==> config.mk <==
export PLATFORM = ihp-sg13g2
export DESIGN_NAME = iobuf_bank
export DESIGN_NICKNAME = d
export VERILOG_FILES = /design/src/rtl/iobuf_pkg.sv /design/src/rtl/iobuf_chan.sv /design/src/rtl/iobuf_bank.sv
export SDC_FILE = /design/constraint.sdc
export NUM_CORES = 1
export LEC_CHECK = 0
export BUFFER_PORTS_ARGS = -buffer_cell sg13g2_buf_4
export CAP_MARGIN = 15
export CORE_MARGIN = 20
export CORE_UTILIZATION = 40
export CTS_CLUSTER_DIAMETER = 50
export DETAILED_ROUTE_END_ITERATION = 8
export PLACE_DENSITY = 0.73
export RECOVER_POWER = 50
export SYNTH_ARGS = -nofsm -noshare
export SYNTH_HDL_FRONTEND = slang
export SYNTH_HIERARCHICAL = 1
export SYNTH_SLANG_ARGS = --single-unit
==> constraint.sdc <==
create_clock -name CLK -period 1 [get_ports CLK]
set_clock_uncertainty 0.05 [all_clocks]
set_input_delay 0.2 -clock CLK [delete_from_list [all_inputs] [get_ports CLK]]
set_output_delay 0.2 -clock CLK [all_outputs]
set_load 0.01 [all_outputs]
==> src/rtl/iobuf_pkg.sv <==
// ---------------------------------------------------------------------------
// iobuf_pkg
// Shared definitions for the IOBUF pad-control bank: the per-channel direction
// state type, the two-bit pad drive codes and a helper that sizes counters.
// Pad code bit order is {n_DRV_HIGH, DRV_LOW}; the code 2'b01 is never
// produced because it would drive high and low at the same time.
// ---------------------------------------------------------------------------
package iobuf_pkg;

   // Direction state of one channel. Only ST_OUT actually drives the pad.
   typedef enum logic [1:0] {
      ST_IN       = 2'd0,
      ST_WAIT_OUT = 2'd1,
      ST_OUT      = 2'd2,
      ST_WAIT_IN  = 2'd3
   } chanState_t;

   // {n_DRV_HIGH, DRV_LOW}
   typedef logic [1:0] padCode_t;

   localparam padCode_t PAD_HIGH    = 2'b00;
   localparam padCode_t PAD_LOW     = 2'b11;
   localparam padCode_t PAD_RELEASE = 2'b10;

   // Number of bits needed to hold values 0..maxVal (at least one bit).
   function automatic int cntWidth(input int maxVal);
      return (maxVal < 2) ? 1 : $clog2(maxVal + 1);
   endfunction

   // Pad code for a channel that is (or is not) driving the given level.
   function automatic padCode_t padEncode(input logic drive, input logic level);
      if (!drive) begin
         return PAD_RELEASE;
      end
      return level ? PAD_HIGH : PAD_LOW;
   endfunction

endpackage

==> src/rtl/iobuf_chan.sv <==
// ---------------------------------------------------------------------------
// iobuf_chan
// One bidirectional pad channel: direction-turnaround FSM, registered pad
// drive / pull-up control, 2-flop input synchronizer and input filter.
//
// Parameters:
//   TURNAROUND  hold-off cycles (0..15) on each direction change
//   FILTER_LEN  stable cycles (1..255) needed to accept an input change
// Ports:
//   CLK, RESET          clock (rising edge), asynchronous active-high reset
//   DOUT, OE, PU_EN     core data, drive request, pull-up request
//   n_INPUT             inverted pad level, asynchronous
//   DIN, DIN_CHG        accepted input level and its 1-cycle change strobe
//   DIR_OUT             channel is actually driving
//   n_DRV_HIGH, DRV_LOW pad drive controls (registered)
//   n_ENA_PU            pad pull-up enable, active low (registered)
//
// Build option: define IOBUF_BANK_FILTER_EN to include the FILTER_LEN glitch
// filter. Without it the accepted level is simply the synchronizer output
// registered once and FILTER_LEN has no effect.
// ---------------------------------------------------------------------------
module iobuf_chan
   import iobuf_pkg::*;
#(
   parameter int TURNAROUND = 1,
   parameter int FILTER_LEN = 3
) (
   input  logic CLK,
   input  logic RESET,
   input  logic DOUT,
   input  logic OE,
   input  logic PU_EN,
   input  logic n_INPUT,
   output logic DIN,
   output logic DIN_CHG,
   output logic DIR_OUT,
   output logic n_DRV_HIGH,
   output logic DRV_LOW,
   output logic n_ENA_PU
);

   localparam int TW = cntWidth(TURNAROUND);
   localparam logic [TW-1:0] TURN_LOAD = TW'(TURNAROUND);

`ifdef IOBUF_BANK_FILTER_EN
   localparam bit FILTER_ON = 1'b1;
`else
   localparam bit FILTER_ON = 1'b0;
`endif

   // With the filter compiled out an input change is accepted after a
   // single cycle, which is exactly the register-once path below.
   localparam int ACCEPT_LEN = FILTER_ON ? FILTER_LEN : 1;

   chanState_t    state_q, state_d;
   logic [TW-1:0] turnCnt_q, turnCnt_d;
   padCode_t      padCode_q, padCode_d;
   logic          nEnaPu_q, nEnaPu_d;
   logic [1:0]    sync_q;
   logic          din_q, din_d;
   logic          dinChg_q, dinChg_d;
   logic          syncOut;
   logic          freeze;

   assign syncOut = sync_q[1];
   // While turning back to input the pad is still settling from our own
   // drive, so the accepted input level must not move.
   assign freeze  = (state_q == ST_WAIT_IN);

   // Direction state machine next-state logic. The turnaround counter only
   // matters in the two WAIT states; it counts down to zero and the state
   // moves on the edge after it reaches zero. Dropping OE while waiting to
   // drive abandons the turnaround at once since nothing was driven yet.
   always_comb begin
      state_d   = state_q;
      turnCnt_d = turnCnt_q;
      unique case (state_q)
         ST_IN: begin
            if (OE) begin
               if (TURNAROUND == 0) begin
                  state_d = ST_OUT;
               end else begin
                  state_d   = ST_WAIT_OUT;
                  turnCnt_d = TURN_LOAD;
               end
            end
         end
         ST_WAIT_OUT: begin
            if (!OE) begin
               state_d   = ST_IN;
               turnCnt_d = '0;
            end else if (turnCnt_q == '0) begin
               state_d = ST_OUT;
            end else begin
               turnCnt_d = turnCnt_q - TW'(1);
            end
         end
         ST_OUT: begin
            if (!OE) begin
               if (TURNAROUND == 0) begin
                  state_d = ST_IN;
               end else begin
                  state_d   = ST_WAIT_IN;
                  turnCnt_d = TURN_LOAD;
               end
            end
         end
         ST_WAIT_IN: begin
            if (OE) begin
               state_d   = ST_WAIT_OUT;
               turnCnt_d = TURN_LOAD;
            end else if (turnCnt_q == '0) begin
               state_d = ST_IN;
            end else begin
               turnCnt_d = turnCnt_q - TW'(1);
            end
         end
         default: begin
            state_d   = ST_IN;
            turnCnt_d = '0;
         end
      endcase
   end

   // Pad controls are computed from the next state so that drive, release
   // and pull-up all change on the same edge as the state itself, and the
   // driven level follows DOUT with one cycle of latency.
   always_comb begin
      padCode_d = padEncode(state_d == ST_OUT, DOUT);
      nEnaPu_d  = ~(PU_EN & (state_d != ST_OUT));
   end

   // Input acceptance. The counting filter is only built when more than one
   // stable cycle is required; a one-cycle acceptance is a plain register.
   if (ACCEPT_LEN > 1) begin : gFilter
      localparam int FW = cntWidth(ACCEPT_LEN);
      localparam logic [FW-1:0] FILT_LAST = FW'(ACCEPT_LEN - 1);

      logic [FW-1:0] filtCnt_q, filtCnt_d;

      // Count consecutive cycles where the synchronized level disagrees with
      // the accepted one; the change is taken on the edge that would make
      // the count reach the required length.
      always_comb begin
         din_d     = din_q;
         dinChg_d  = 1'b0;
         filtCnt_d = filtCnt_q;
         if (freeze || (syncOut == din_q)) begin
            filtCnt_d = '0;
         end else if (filtCnt_q == FILT_LAST) begin
            din_d     = syncOut;
            dinChg_d  = 1'b1;
            filtCnt_d = '0;
         end else begin
            filtCnt_d = filtCnt_q + FW'(1);
         end
      end

      // Filter counter register.
      always_ff @(posedge CLK or posedge RESET) begin
         if (RESET) begin
            filtCnt_q <= '0;
         end else begin
            filtCnt_q <= filtCnt_d;
         end
      end
   end else begin : gDirect
      // Accepted level simply follows the synchronizer one cycle later.
      always_comb begin
         din_d    = freeze ? din_q : syncOut;
         dinChg_d = ~freeze & (syncOut != din_q);
      end
   end

   // All channel state and registered outputs. Reset releases the pad and
   // disables the pull-up immediately, independent of the clock.
   always_ff @(posedge CLK or posedge RESET) begin
      if (RESET) begin
         state_q   <= ST_IN;
         turnCnt_q <= '0;
         padCode_q <= PAD_RELEASE;
         nEnaPu_q  <= 1'b1;
         sync_q    <= 2'b11;
         din_q     <= 1'b1;
         dinChg_q  <= 1'b0;
      end else begin
         state_q   <= state_d;
         turnCnt_q <= turnCnt_d;
         padCode_q <= padCode_d;
         nEnaPu_q  <= nEnaPu_d;
         sync_q    <= {sync_q[0], ~n_INPUT};
         din_q     <= din_d;
         dinChg_q  <= dinChg_d;
      end
   end

   assign {n_DRV_HIGH, DRV_LOW} = padCode_q;
   assign n_ENA_PU              = nEnaPu_q;
   assign DIR_OUT               = (state_q == ST_OUT);
   assign DIN                   = din_q;
   assign DIN_CHG               = dinChg_q;

endmodule

==> src/rtl/iobuf_bank.sv <==
// ---------------------------------------------------------------------------
// iobuf_bank
// Bank of WIDTH independent bidirectional pad channels between core logic
// and IOBUF-class pad cells. Each bit of every port belongs to one channel.
//
// Parameters:
//   WIDTH       number of channels
//   TURNAROUND  hold-off cycles (0..15) on each direction change
//   FILTER_LEN  stable cycles (1..255) needed to accept an input change
// Ports:
//   CLK, RESET          clock (rising edge), asynchronous active-high reset
//   DOUT, OE, PU_EN     core data, drive requests, pull-up requests
//   DIN, DIN_CHG        accepted input levels and change strobes
//   DIR_OUT             channels actually driving
//   n_DRV_HIGH, DRV_LOW pad drive controls
//   n_ENA_PU            pad pull-up enables, active low
//   n_INPUT             inverted pad levels, asynchronous
//
// Build option: IOBUF_BANK_FILTER_EN enables the FILTER_LEN input filter.
// ---------------------------------------------------------------------------
module iobuf_bank #(
   parameter int WIDTH      = 8,
   parameter int TURNAROUND = 1,
   parameter int FILTER_LEN = 3
) (
   input  logic             CLK,
   input  logic             RESET,
   input  logic [WIDTH-1:0] DOUT,
   input  logic [WIDTH-1:0] OE,
   input  logic [WIDTH-1:0] PU_EN,
   output logic [WIDTH-1:0] DIN,
   output logic [WIDTH-1:0] DIN_CHG,
   output logic [WIDTH-1:0] DIR_OUT,
   output logic [WIDTH-1:0] n_DRV_HIGH,
   output logic [WIDTH-1:0] DRV_LOW,
   output logic [WIDTH-1:0] n_ENA_PU,
   input  logic [WIDTH-1:0] n_INPUT
);

   // One self-contained channel per pin; channels share only clock/reset.
   for (genvar g = 0; g < WIDTH; g++) begin : gChan
      iobuf_chan #(
         .TURNAROUND (TURNAROUND),
         .FILTER_LEN (FILTER_LEN)
      ) uChan (
         .CLK        (CLK),
         .RESET      (RESET),
         .DOUT       (DOUT[g]),
         .OE         (OE[g]),
         .PU_EN      (PU_EN[g]),
         .n_INPUT    (n_INPUT[g]),
         .DIN        (DIN[g]),
         .DIN_CHG    (DIN_CHG[g]),
         .DIR_OUT    (DIR_OUT[g]),
         .n_DRV_HIGH (n_DRV_HIGH[g]),
         .DRV_LOW    (DRV_LOW[g]),
         .n_ENA_PU   (n_ENA_PU[g])
      );
   end

endmodule
==> ihp-sg13g2_excerpts/config.mk <==
# From ihp-sg13g2/config.mk (excerpt)
# The design's config.mk overrides what is set with ?=.
export DONT_USE_CELLS += \
sg13g2_lgcp_1 \
sg13g2_sighold \
sg13g2_slgcp_1 \
sg13g2_dfrbp_2
export MIN_ROUTING_LAYER    ?= Metal2
export MAX_ROUTING_LAYER    ?= Metal5
==> ihp-sg13g2_excerpts/tech.lef <==
# From ihp-sg13g2/lef/sg13g2_tech.lef (excerpt)
LAYER Metal2
  TYPE ROUTING ;
  DIRECTION VERTICAL ;
  PITCH 0.48 ;
  WIDTH 0.20 ;
END Metal2
LAYER Metal3
  TYPE ROUTING ;
  DIRECTION HORIZONTAL ;
  PITCH 0.42 ;
  WIDTH 0.20 ;
END Metal3
LAYER Metal4
  TYPE ROUTING ;
  DIRECTION VERTICAL ;
  PITCH 0.48 ;
  WIDTH 0.20 ;
END Metal4
LAYER Metal5
  TYPE ROUTING ;
  DIRECTION HORIZONTAL ;
  PITCH 0.42 ;
  WIDTH 0.20 ;
END Metal5
# From ihp-sg13g2/lef/sg13g2_stdcell.lef (excerpt)
SITE CoreSite
  CLASS CORE ;
  SIZE 0.48 BY 3.78 ;
END CoreSite
==> ihp-sg13g2_excerpts/setRC.tcl <==
# From ihp-sg13g2/setRC.tcl (excerpt)
# Resistance in kohm and capacitance in pF, per um of wire. Final timing uses extracted values instead.
set_layer_rc -layer Metal2 -resistance 2.53519E-03 -capacitance 1.69121E-04
set_layer_rc -layer Metal3 -resistance 1.54329E-03 -capacitance 1.82832E-04
set_layer_rc -layer Metal4 -resistance 6.31424E-04 -capacitance 1.66454E-04
set_layer_rc -layer Metal5 -resistance 6.84051E-04 -capacitance 8.57431E-05
set_wire_rc -signal -resistance 2.07259E-03 -capacitance 1.73072E-04
set_wire_rc -clock -resistance 2.48603E-03 -capacitance 1.44812E-04
==> ihp-sg13g2_excerpts/cells.lib <==
/* An excerpt, not the whole library; the values are those that the flow read. It holds, for a
   selection of cell families, the type with the most total area after synthesis (run 1). It also
   covers part of the worst setup path after synthesis (run 1). Some of that path's arcs have their
   delay table, with only the index points near the path's slews and loads. Further tables are
   examples, with their first few index points only. Everything else is left out. */
/* ihp-sg13g2/lib/sg13g2_stdcell_typ_1p20V_25C.lib */
library (sg13g2_stdcell_typ_1p20V_25C) {
  delay_model : table_lookup;
  capacitive_load_unit (1,pf);
  leakage_power_unit : "1pW";
  time_unit : "1ns";
  voltage_unit : "1V";
  nom_temperature : 25;
  nom_voltage : 1.2;
  operating_conditions (sg13g2_stdcell_typ_1p20V_25C) {
    process : 1;
    temperature : 25;
    voltage : 1.2;
  }
  power_lut_template (POWER_7x7ds1) {
    variable_1 : input_transition_time;
    variable_2 : total_output_net_capacitance;
  }
  lu_table_template (TIMING_DELAY_7x7ds1) {
    variable_1 : input_net_transition;
    variable_2 : total_output_net_capacitance;
  }
  power_lut_template (passive_POWER_7x1ds1) {
    variable_1 : input_transition_time;
  }
  cell (sg13g2_dfrbpq_1) {
    area : 48.9888;
    cell_leakage_power : 510.516;
    pin (Q) {
      direction : "output";
      function : "IQ";
      max_capacitance : 0.3;
      timing () {
        related_pin : "CLK";
        timing_sense : non_unate;
        timing_type : rising_edge;
        cell_fall (TIMING_DELAY_7x7ds1) {
          index_1 ("0.0186, 0.0966, 0.174");
          index_2 ("0.001, 0.0234, 0.039");
          values ( \
            "0.154285, 0.209118, 0.243731", \
            "0.191894, 0.246853, 0.281603", \
            "0.217177, 0.272107, 0.306819" \
          );
        }
      }
    }
    pin (CLK) {
      direction : "input";
      capacitance : 0.00276968;
      internal_power () {
        rise_power (passive_POWER_7x1ds1) {
          index_1 ("0.0186, 0.0966");
          values ( \
            "0.0110468, 0.0106605" \
          );
        }
      }
    }
    pin (D) {
      direction : "input";
      capacitance : 0.00141962;
    }
    pin (RESET_B) {
      direction : "input";
      capacitance : 0.00508666;
    }
    ff (IQ,IQN) {
      clear : "RESET_B'";
      clocked_on : "CLK";
      next_state : "D";
    }
  }
  cell (sg13g2_nand2b_1) {
    area : 9.072;
    pin (Y) {
      direction : "output";
      function : "!(!A_N*B)";
      max_capacitance : 0.3;
      timing () {
        related_pin : "A_N";
        timing_sense : positive_unate;
        timing_type : combinational;
        cell_fall (TIMING_DELAY_7x7ds1) {
          index_1 ("0.0186, 0.0966");
          index_2 ("0.001, 0.0234");
          values ( \
            "0.0626503, 0.158686", \
            "0.0948581, 0.191487" \
          );
        }
      }
    }
    pin (A_N) {
      direction : "input";
      capacitance : 0.00224218;
    }
    pin (B) {
      direction : "input";
      capacitance : 0.00302537;
    }
  }
  cell (sg13g2_nor2b_1) {
    area : 9.072;
    cell_leakage_power : 130.258;
    pin (Y) {
      direction : "output";
      function : "!(A+!B_N)";
      max_capacitance : 0.3;
      timing () {
        related_pin : "B_N";
        timing_sense : positive_unate;
        timing_type : combinational;
        cell_rise (TIMING_DELAY_7x7ds1) {
          index_1 ("0.0966, 0.174, 0.3294");
          index_2 ("0.001, 0.0234");
          values ( \
            "0.105429, 0.236985", \
            "0.126989, 0.258726", \
            "0.15766, 0.290193" \
          );
        }
      }
      internal_power () {
        related_pin : "B_N";
        rise_power (POWER_7x7ds1) {
          index_1 ("0.0186, 0.0966, 0.174");
          index_2 ("0.001, 0.0234, 0.039");
          values ( \
            "0.00436584, 0.0045332, 0.00452125", \
            "0.00426615, 0.00448037, 0.00457411", \
            "0.00423278, 0.00442954, 0.00443637" \
          );
        }
      }
    }
    pin (A) {
      direction : "input";
      capacitance : 0.00292348;
    }
    pin (B_N) {
      direction : "input";
      capacitance : 0.00226593;
    }
  }
  cell (sg13g2_o21ai_1) {
    area : 9.072;
    cell_leakage_power : 126.64;
    pin (Y) {
      direction : "output";
      function : "!((A1+A2)*B1)";
      max_capacitance : 0.3;
      timing () {
        related_pin : "A1";
        timing_sense : negative_unate;
        timing_type : combinational;
        cell_rise (TIMING_DELAY_7x7ds1) {
          index_1 ("0.0186, 0.0966, 0.174");
          index_2 ("0.001, 0.0234");
          values ( \
            "0.0668415, 0.223627", \
            "0.0953483, 0.256032", \
            "0.113884, 0.283765" \
          );
        }
      }
    }
    pin (A1) {
      direction : "input";
      capacitance : 0.00337155;
    }
    pin (A2) {
      direction : "input";
      capacitance : 0.0033406;
    }
    pin (B1) {
      direction : "input";
      capacitance : 0.00320963;
    }
  }
}
# Use of the excerpt's cells after synthesis (run 1)
[synth_cells_by_type] cell_type="dfrbpq_1" count=80 area_um2=3919.1
[synth_cells_by_type] cell_type="nor2b_1" count=29 area_um2=263.1
[synth_cells_by_type] cell_type="o21ai_1" count=29 area_um2=263.1
[synth_cells_by_type] cell_type="nand2b_1" count=8 area_um2=72.6
[synth_cells_by_type] cell_type="other types (12)" count=142 area_um2=1233.5
[synth_cells_by_type] cell_type="all cells" count=288 area_um2=5751.3

# Slew, load and delay along the worst setup path after synthesis (run 1)
# Ideal clock, no wire load.
[synth_path_start] path_type="register -> register" launch_clk_at_ns=0.0000
[synth_arcs] cell_type="dfrbpq_1" pins="CLK -> Q" edge_in_out="rise -> fall" input_transition_ns=0.0000 fanout=7 load_cap_pF=0.0190 cell_delay_ns=0.1894
[synth_arcs] cell_type="nand2b_1" pins="A_N -> Y" edge_in_out="fall -> fall" input_transition_ns=0.0661 fanout=2 load_cap_pF=0.0064 cell_delay_ns=0.1053
[synth_arcs] cell_type="o21ai_1" pins="A1 -> Y" edge_in_out="fall -> rise" input_transition_ns=0.0525 fanout=3 load_cap_pF=0.0079 cell_delay_ns=0.1279
[synth_arcs] cell_type="nor2b_1" pins="B_N -> Y" edge_in_out="rise -> rise" input_transition_ns=0.1168 fanout=1 load_cap_pF=0.0014 cell_delay_ns=0.1135
[synth_path_end] arrival_ns=0.5360 required_time_ns=0.8304 slack_ns=0.2943

==> metrics.cfg, run 1 <==
[status]
outcome=finished with violations
violations=fanout limit

[run]
cap_violations=0

[clock_network]
cts_root_buffer=buf_4
cts_tree=done
numCtsBuffers=17
htree_levels=4
clk_latency_ns=0.33
cts_sinks=80
clkTransAtPathRegs_ns=0.03
clock_path_buffers=2

[global_route]
busiest_layer=Metal2
use_metal3=0.0832
grt_use_metal2=0.137
grt_max_degree=17
use_metal4=0
antenna_found_initial=0
grt_pass1_wl_mm=15.2
grt.overflow.total=0
grt_usage=0.0534
grt_pass1_vias=2369

[sta]
drv_fanout=1
fmax_mhz=1030
fin_crit_ns=0.975
hold_violations=0
rsz0062_at_grt=yes
slew_viol_final=0
max_slew.worst_pin.slew_ns=0.213
setup_violations=0
holdWs_ns=0.0361
fin_crit_sh=0.975
slew_headroom=0.915
setup_tns_ns=0
setup_slack_ns=0.0249

[floorplan]
die_height_um=160
fp.dieArea_um2=25600
tapCellCount=0
row_count=31
initial_core_util=0.411
core_area_um2=14000
dieWidth_um=160
ioPinCount=82

[routing]
vias_per_cell=5.21
drt_iter0_drc=74
dr.pass1.iters=4
postRouteAntennaNets=0
drc=0
wl_mm=9.64
num_vias=2240
avgRoutedWirePerCell_um=22.4

[critical_path]
critPathKind=reg -> out
cp_slowest_stage_delay_ns=0.19
critical-path-slowest-cell=dfrbpq_2
crit_required_ns=0.75
critPathLaunchType=register
critPathCaptureType=output pin
path_cells=nor2b_2, buf_8
r2r_setup_slack_ns=0.13
regToRegStartpoint=gChan[5].uChan/state_q[1]
path_max_fanout=2
r2r-end=gChan[5].uChan/padCode_q[0]
reg2regPathDepth=4
arrival_ns=0.73

[place]
portBuffers=81
postPlaceCellArea_um2=7050
post-place-ws_ns=0.179
hpwl_mm=7.26
gp_congestion=0.529

[synthesis]
syn_nets=322
syn_area_um2=5750
yosys_warnings=11
yosysSeqAreaShare=0.681
avgSynthCellArea_um2=20.0
synthCells=288
ys_types=16
ys_ff_latch=80

[min_path]
hold_class=in -> reg
worstHoldEndpoint=gChan[1].uChan/turnCnt_q
whs_path_depth=3
hp-start=OE[1]

[layout]
synthToLayoutAreaGrowth_pct=38.0
finalInstanceArea_um2=7940
diodes=0
drive_gt1_frac=0.281
final_common_cell=buf_4
nNetsFinal=466
final_cell_mix=buf_4, dfrbpq_1, inv_1, o21ai_1
fillCellCount=727

[power_and_ir_drop]
pwr_density_cell_nw_per_um2=1290
p_leak_nw=446
max-vdd-ir-drop_v=0.0219

stage by stage:
step | power [mW] | cells | utilization
2_1_floorplan | 7.05 | 288 | -
3_3_place_gp | 7.99 | 378 | 0.504
3_5_place_dp | 8.07 | 378 | 0.504
4_1_cts | 10.2 | 428 | 0.567
6_report | 10.2 | 430 | 0.567
5_1_grt | 10.7 | 430 | 0.567
where the power goes:
group	internal, mW	total [mW]	switching [mW]
registers	5.55	5.91	0.356
clock network	1.20	1.96	0.754
logic	1.38	2.38	0.992
area by class of cell:
cell class                      instances  area (um^2)  area share
Sequential cell                        80         3950       0.497
Timing Repair Buffer                  125         1740       0.219
Multi-Input combinational cell        166         1630       0.205
Clock buffer                           17          392      0.0494
Inverter                               42          229      0.0288
critical path: cells and delay by family, from the launching register on:
family | cells | cell delay [ns]
buffers and inverters | 1 | 0.09
AND/OR/NAND/NOR | 1 | 0.12
flip-flops | 1 | 0.19
logic make-up (layout without fill, tap and decap cells):
group	Yosys count	after routing	share of synthesized area
buffers and inverters	42	184	0.0397
AOI/OAI and AO/OA	48	48	0.0835
muxes	1	1	0.00347
DFF	80	80	0.681
and+or+nand+nor	109	109	0.172
xor gates and xnor gates	8	8	0.0202
per-layer routing:
metal   routed length (um)  part of all wire
Metal2                5530              0.57
Metal3                4090              0.42
Metal4                  26            0.0027
Metal5                   0                 0
registers in the layout, summed over array words and instances (netlist names):
| name | flops |
|---|---|
| gChan.uChan/sync_q | 16 |
| gChan.uChan/padCode_q | 16 |
| gChan.uChan/turnCnt_q | 8 |
| gChan.uChan/DIN_CHG | 8 |
| gChan.uChan/DIN | 8 |
| gChan.uChan/n_ENA_PU | 8 |
| gChan.uChan/state_q | 16 |
synthesized netlist by cell type:
library cell | number | area [um^2]
a21oi_1 | 2 | 18.1
nand2b_2 | 7 | 102
nand2_1 | 24 | 174
nand3b_1 | 7 | 88.9
xor2_1 | 8 | 116
nor2b_2 | 2 | 25.4
and2_1 | 16 | 145
nor2b_1 | 29 | 263
mux2_2 | 1 | 20.0
dfrbpq_1 | 80 | 3920
nor2_1 | 16 | 116
a21o_1 | 8 | 102
inv_1 | 42 | 229
a22oi_1 | 9 | 97.6
o21ai_1 | 29 | 263
nand2b_1 | 8 | 72.6
how the worst max path moves through the flow:
| stage | start | end | slack, ns | cells after the start |
|---|---|---|---|---|
| final | gChan[0].uChan/state_q[1] | DIR_OUT[0] | 0.02 | 2 |
| after floorplan | gChan[1].uChan/state_q[1] | gChan[1].uChan/padCode_q[0] | 0.29 | 3 |
| after global routing | gChan[0].uChan/state_q[1] | DIR_OUT[0] | -0.03 | 2 |
| after detailed placement | OE[5] | gChan[5].uChan/padCode_q[0] | 0.18 | 4 |
| after CTS | gChan[0].uChan/state_q[1] | DIR_OUT[0] | -0.005 | 2 |
| after global placement | OE[2] | gChan[2].uChan/padCode_q[0] | 0.21 | 4 |
what timing repair did:
action / in CTS / in global routing
pin swaps: 0 / 0
endpoints found under the hold margin: 32 / 0
setup endpoints to repair: 8 / 8
setup buffers: 9 / 2
resized for setup: 17 / 9
hold buffers: 24 / 0
No activity file was read; power rests on OpenSTA's default activity.
==> run 2, diff against run 1 <==
--- a/config.mk
+++ b/config.mk
@@ -6,12 +6,14 @@
 export NUM_CORES = 1
 export LEC_CHECK = 0
 export BUFFER_PORTS_ARGS = -buffer_cell sg13g2_buf_4
-export CAP_MARGIN = 15
+export CAP_MARGIN = 30
+export CELL_PAD_IN_SITES_DETAIL_PLACEMENT = 0
+export CELL_PAD_IN_SITES_GLOBAL_PLACEMENT = 1
 export CORE_MARGIN = 20
 export CORE_UTILIZATION = 40
 export CTS_CLUSTER_DIAMETER = 50
 export DETAILED_ROUTE_END_ITERATION = 8
-export PLACE_DENSITY = 0.73
+export PLACE_DENSITY = 0.85
 export RECOVER_POWER = 50
 export SYNTH_ARGS = -nofsm -noshare
 export SYNTH_HDL_FRONTEND = slang
==> metrics.cfg, run 2 (synthesized netlist as in run 1, its figures left out) <==
[status]
outcome=finished with violations
violations=fanout limit

[critical_path]
r2r_setup_slack_ns=0.09
regToRegStartpoint=gChan[1].uChan/state_q[1]
cp_slowest_stage_delay_ns=0.18
path_max_fanout=2
critical-path-slowest-cell=dfrbpq_2
critPathCaptureType=output pin
cp-startpoint=gChan[0].uChan/state_q[1]
path_delay_family=flip-flops
path_cells=nor2b_2, buf_8
r2r-end=gChan[1].uChan/padCode_q[0]
arrival_ns=0.72
critical_path_buf_inv_count=1
critPathKind=reg -> out
cp-endpoint=DIR_OUT[0]
critPathLaunchType=register
cp.depth=2
crit_required_ns=0.75
reg2regPathDepth=5

[clock_network]
cts_root_buffer=buf_4
numCtsBuffers=17
htree_levels=4
clkTransAtPathRegs_ns=0.03
cts_sinks=80
clk_latency_ns=0.33
clock_path_buffers=2
cts_tree=done

[layout]
synthToLayoutAreaGrowth_pct=38.5
nNetsFinal=470
final_cell_mix=buf_4, dfrbpq_1, inv_1, o21ai_1, buf_1
final_common_cell=buf_4
diodes=0
finalCoreUtilization=0.569
reg_top3=gChan.uChan/padCode_q x16, gChan.uChan/state_q x16, gChan.uChan/sync_q x16
drive_gt1_frac=0.281

[sta]
rsz0062_at_grt=yes
setup_violations=0
max_slew.worst_pin.slew_ns=0.237
hold_violations=0
fmax_mhz=1030
drv_fanout=1
fin_crit_sh=0.972
slew_headroom=0.906
slew_viol_final=0
setup_tns_ns=0
fin_crit_ns=0.972

[routing]
vias_per_cell=5.15
num_vias=2233
wl_mm=9.44
postRouteAntennaNets=0
drc=0
drt_iter0_drc=78
avgRoutedWirePerCell_um=21.8
dr.pass1.iters=4

[floorplan]
initial_core_util=0.411
tapCellCount=0
dieWidth_um=160
core_area_um2=14000
row_count=31
die_height_um=160
ioPinCount=82
fp.dieArea_um2=25600

[power_and_ir_drop]
max-vdd-ir-drop_v=0.0178
finalPower_mw=10.2
pwr_density_cell_nw_per_um2=1290
p_leak_nw=444

[run]
cap_violations=0

[min_path]
hold_class=in -> reg
whs_path_depth=3

[global_route]
grt_max_degree=17
grt_usage=0.0524
grt.overflow.total=0
antenna_found_initial=0
grt_pass1_vias=2336
grt_pass1_wl_mm=15.1

[place]
gp_congestion=0.549
hpwl_mm=7.12
portBuffers=81

run 2: changes by cell type in the layout (fill, tap and decap cells not counted):
| cell | delta |
|---|---|
| dfrbpq_2 | +1 |
| buf_1 | +4 |
| dfrbpq_1 | -1 |
run 2: final cells by class:
class	count	area, um^2
Inverter	42	229
Sequential cell	80	3950
Clock buffer	17	392
Fill cell	708	6040
Timing Repair Buffer	129	1770
Multi-Input combinational cell	166	1630
run 2: per-stage QoR:
stage,hold WS [ns],std cells,setup WS [ns],area [um^2]
6_report,0.0271,434,0.0279,7970
5_1_grt,0.0136,434,-0.0198,7970
4_1_cts,0.0151,430,0.00314,7920
3_5_place_dp,0.134,380,0.170,7040
3_3_place_gp,0.135,380,0.205,7040
2_1_floorplan,0.134,288,0.294,5750
run 2: worst min-delay path by stage:
| stage | slack [ns] | from | to |
|---|---|---|---|
| floorplan | 0.13 | gChan[0].uChan/sync_q[0] | gChan[0].uChan/sync_q[1] |
| global placement | 0.13 | gChan[7].uChan/sync_q[0] | gChan[7].uChan/sync_q[1] |
| detailed placement | 0.13 | gChan[0].uChan/sync_q[0] | gChan[0].uChan/sync_q[1] |
| CTS | 0.02 | OE[3] | gChan[3].uChan/turnCnt_q |
| global route | 0.01 | OE[0] | gChan[0].uChan/state_q[0] |
| finish | 0.03 | OE[0] | gChan[0].uChan/state_q[0] |
run 2: power breakdown:
part	switching [mW]	internal [mW]	total, mW
combinational	0.991	1.40	2.39
clock	0.764	1.20	1.97
sequential	0.336	5.55	5.89
total	2.09	8.15	10.2
run 2: worst register-to-register path, stage delays in order (launching register included):
cell and delay [ns]:
dfrbpq_2 0.19, buf_1 0.07, buf_1 0.11, nand2b_1 0.12, o21ai_1 0.14, nor2b_1 0.12
run 2: what timing repair did:
action / CTS / global route
setup buffers: 9 / 4
hold buffers: 24 / 0
resized for setup: 15 / 12
endpoints found under the setup margin: 8 / 8
endpoints found under the hold margin: 32 / 0
run 2: routing by layer:
layer,part of all wire,wire length [um],vias up,GRT usage
Metal4,0.0020,19,0,0
Metal2,0.56,5300,953,0.132
Metal1,-,-,1273,-
Metal3,0.44,4130,7,0.0832
Metal5,0,0,-,0
==> run 3, diff against run 2 <==
--- a/config.mk
+++ b/config.mk
@@ -5,7 +5,6 @@
 export SDC_FILE = /design/constraint.sdc
 export NUM_CORES = 1
 export LEC_CHECK = 0
-export BUFFER_PORTS_ARGS = -buffer_cell sg13g2_buf_4
 export CAP_MARGIN = 30
 export CELL_PAD_IN_SITES_DETAIL_PLACEMENT = 0
 export CELL_PAD_IN_SITES_GLOBAL_PLACEMENT = 1
@@ -13,7 +12,8 @@
 export CORE_UTILIZATION = 40
 export CTS_CLUSTER_DIAMETER = 50
 export DETAILED_ROUTE_END_ITERATION = 8
-export PLACE_DENSITY = 0.85
+export DONT_BUFFER_PORTS = 1
+export PLACE_DENSITY = 0.77
 export RECOVER_POWER = 50
 export SYNTH_ARGS = -nofsm -noshare
 export SYNTH_HDL_FRONTEND = slang
==> metrics.cfg, run 3 (synthesized netlist as in run 1, its figures left out) <==
[floorplan]
dieWidth_um=160
fp.dieArea_um2=25600
ioPinCount=82
initial_core_util=0.411
die_height_um=160
tapCellCount=0
core_area_um2=14000
row_count=31

[place]
hpwl_mm=6.80
dpl.cell_count=296
postPlaceCellArea_um2=5820
portBuffers=0
gp_congestion=0.544
post-place-ws_ns=0.202

[power_and_ir_drop]
p_sw_mw=1.98
p_clk_frac=0.207
p_leak_nw=498
pwr_density_cell_nw_per_um2=1400
swShare=0.208
p_int_mw=7.53
finalPower_mw=9.51
power_frac_seq=0.631
max-vdd-ir-drop_v=0.0218
p_comb_frac=0.161

[critical_path]
crit_required_ns=0.75
cp_slowest_stage_delay_ns=0.22
critical_path_buf_inv_count=0
path_max_fanout=7
critPathCaptureType=output pin
path_cells=nor2b_2
regToRegStartpoint=gChan[1].uChan/state_q[1]
reg2regPathDepth=4
critPathKind=reg -> out
r2r-end=gChan[1].uChan/padCode_q[0]
path_delay_family=flip-flops
critical-path-slowest-cell=dfrbpq_2
arrival_ns=0.69
critPathLaunchType=register
r2r_setup_slack_ns=0.16

[sta]
hold_violations=0
rsz0062_at_grt=yes
fmax_mhz=1070
max_slew.worst_pin.slew_ns=0.200
setup_slack_ns=0.0629
setup_violations=0
fin_crit_ns=0.937
slew_headroom=0.920
setup_tns_ns=0
fin_crit_sh=0.937
drv_fanout=1
slew_viol_final=0

[clock_network]
cts_tree=done
clkTransAtPathRegs_ns=0.03
cts_root_buffer=buf_4
cts_sinks=80
clock_path_buffers=2
clk_latency_ns=0.33
htree_levels=4
numCtsBuffers=17

[global_route]
grt.overflow.total=0
grt_pass1_vias=2095
grt_max_degree=17
grt_pass1_wl_mm=14.4
grt_usage=0.0516
antenna_found_initial=0

[routing]
num_vias=2009
wl_mm=9.23
drc=0
wl_metal4_um=23
drt_iter0_drc=46
vias_per_cell=5.76
postRouteAntennaNets=0
dr.pass1.iters=4
drt-metal2-wl_mm=5.06
wl_metal3_mm=4.15
avgRoutedWirePerCell_um=26.5

[layout]
synthToLayoutAreaGrowth_pct=18.3
drive_gt1_frac=0.126
finalInstanceArea_um2=6800
reg_top3=gChan.uChan/padCode_q x16, gChan.uChan/state_q x16, gChan.uChan/sync_q x16
final_cells=349
diodes=0
nNetsFinal=385
final_common_cell=dfrbpq_1
final_cell_mix=dfrbpq_1, inv_1, dlygate4sd3_1, o21ai_1, nand2_1

[run]
cap_violations=0

[status]
outcome=finished with violations
violations=fanout limit

[min_path]
hold_class=in -> async

run 3: repair_timing:
action | CTS | global route
hold buffers | 33 | 0
gates resized for setup | 11 | 4
setup buffers | 0 | 3
endpoints found under the setup margin | 7 | 6
pin swaps | 0 | 0
endpoints found under the hold margin | 60 | 0
gates cloned | 0 | 0
run 3: how the worst max path moves through the flow:
stage	from	end	slack (ns)	cells after the start
floorplan	gChan[1].uChan/state_q[1]	gChan[1].uChan/padCode_q[0]	0.29	3
global route	gChan[2].uChan/state_q[1]	DIR_OUT[2]	-0.00006	1
detailed placement	gChan[3].uChan/state_q[1]	gChan[3].uChan/padCode_q[0]	0.20	3
global placement	gChan[3].uChan/state_q[1]	gChan[3].uChan/padCode_q[0]	0.21	3
CTS	gChan[4].uChan/state_q[1]	DIR_OUT[4]	0.001	1
finish	gChan[6].uChan/state_q[1]	DIR_OUT[6]	0.06	1
run 3: metal layers:
metal / share of wire / up-vias / GRT usage
Metal2: 0.55 / 899 / 0.128
Metal5: 0 / - / 0
Metal3: 0.45 / 8 / 0.0832
Metal1: - / 1102 / -
Metal4: 0.0025 / 0 / 0
run 3: per-stage QoR:
| step | utilization | hold WS, ns |
|---|---|---|
| final | 0.486 | 0.0147 |
| after global routing | 0.486 | -0.000439 |
| after CTS | 0.485 | 0.00470 |
| after detailed placement | 0.416 | 0.136 |
| after global placement | 0.416 | 0.134 |
| after floorplan | - | 0.134 |
run 3: cell type report:
cell class,count,area [um^2]
inverters,42,229
multi-input cells,166,1630
flip-flops and latches,80,3930
clock buffers,17,392
fillers,773,7200
repair buffers,44,624
run 3: power by group through the flow:
stage | clock network, mW | registers (mW) | logic (mW)
after CTS | 2.04 | 6.01 | 1.53
after floorplan | 0 | 5.88 | 1.16
after detailed placement | 0 | 6.02 | 1.40
after global placement | 0 | 6.00 | 1.37
final | 1.97 | 6.00 | 1.53
after global routing | 2.15 | 6.09 | 1.72
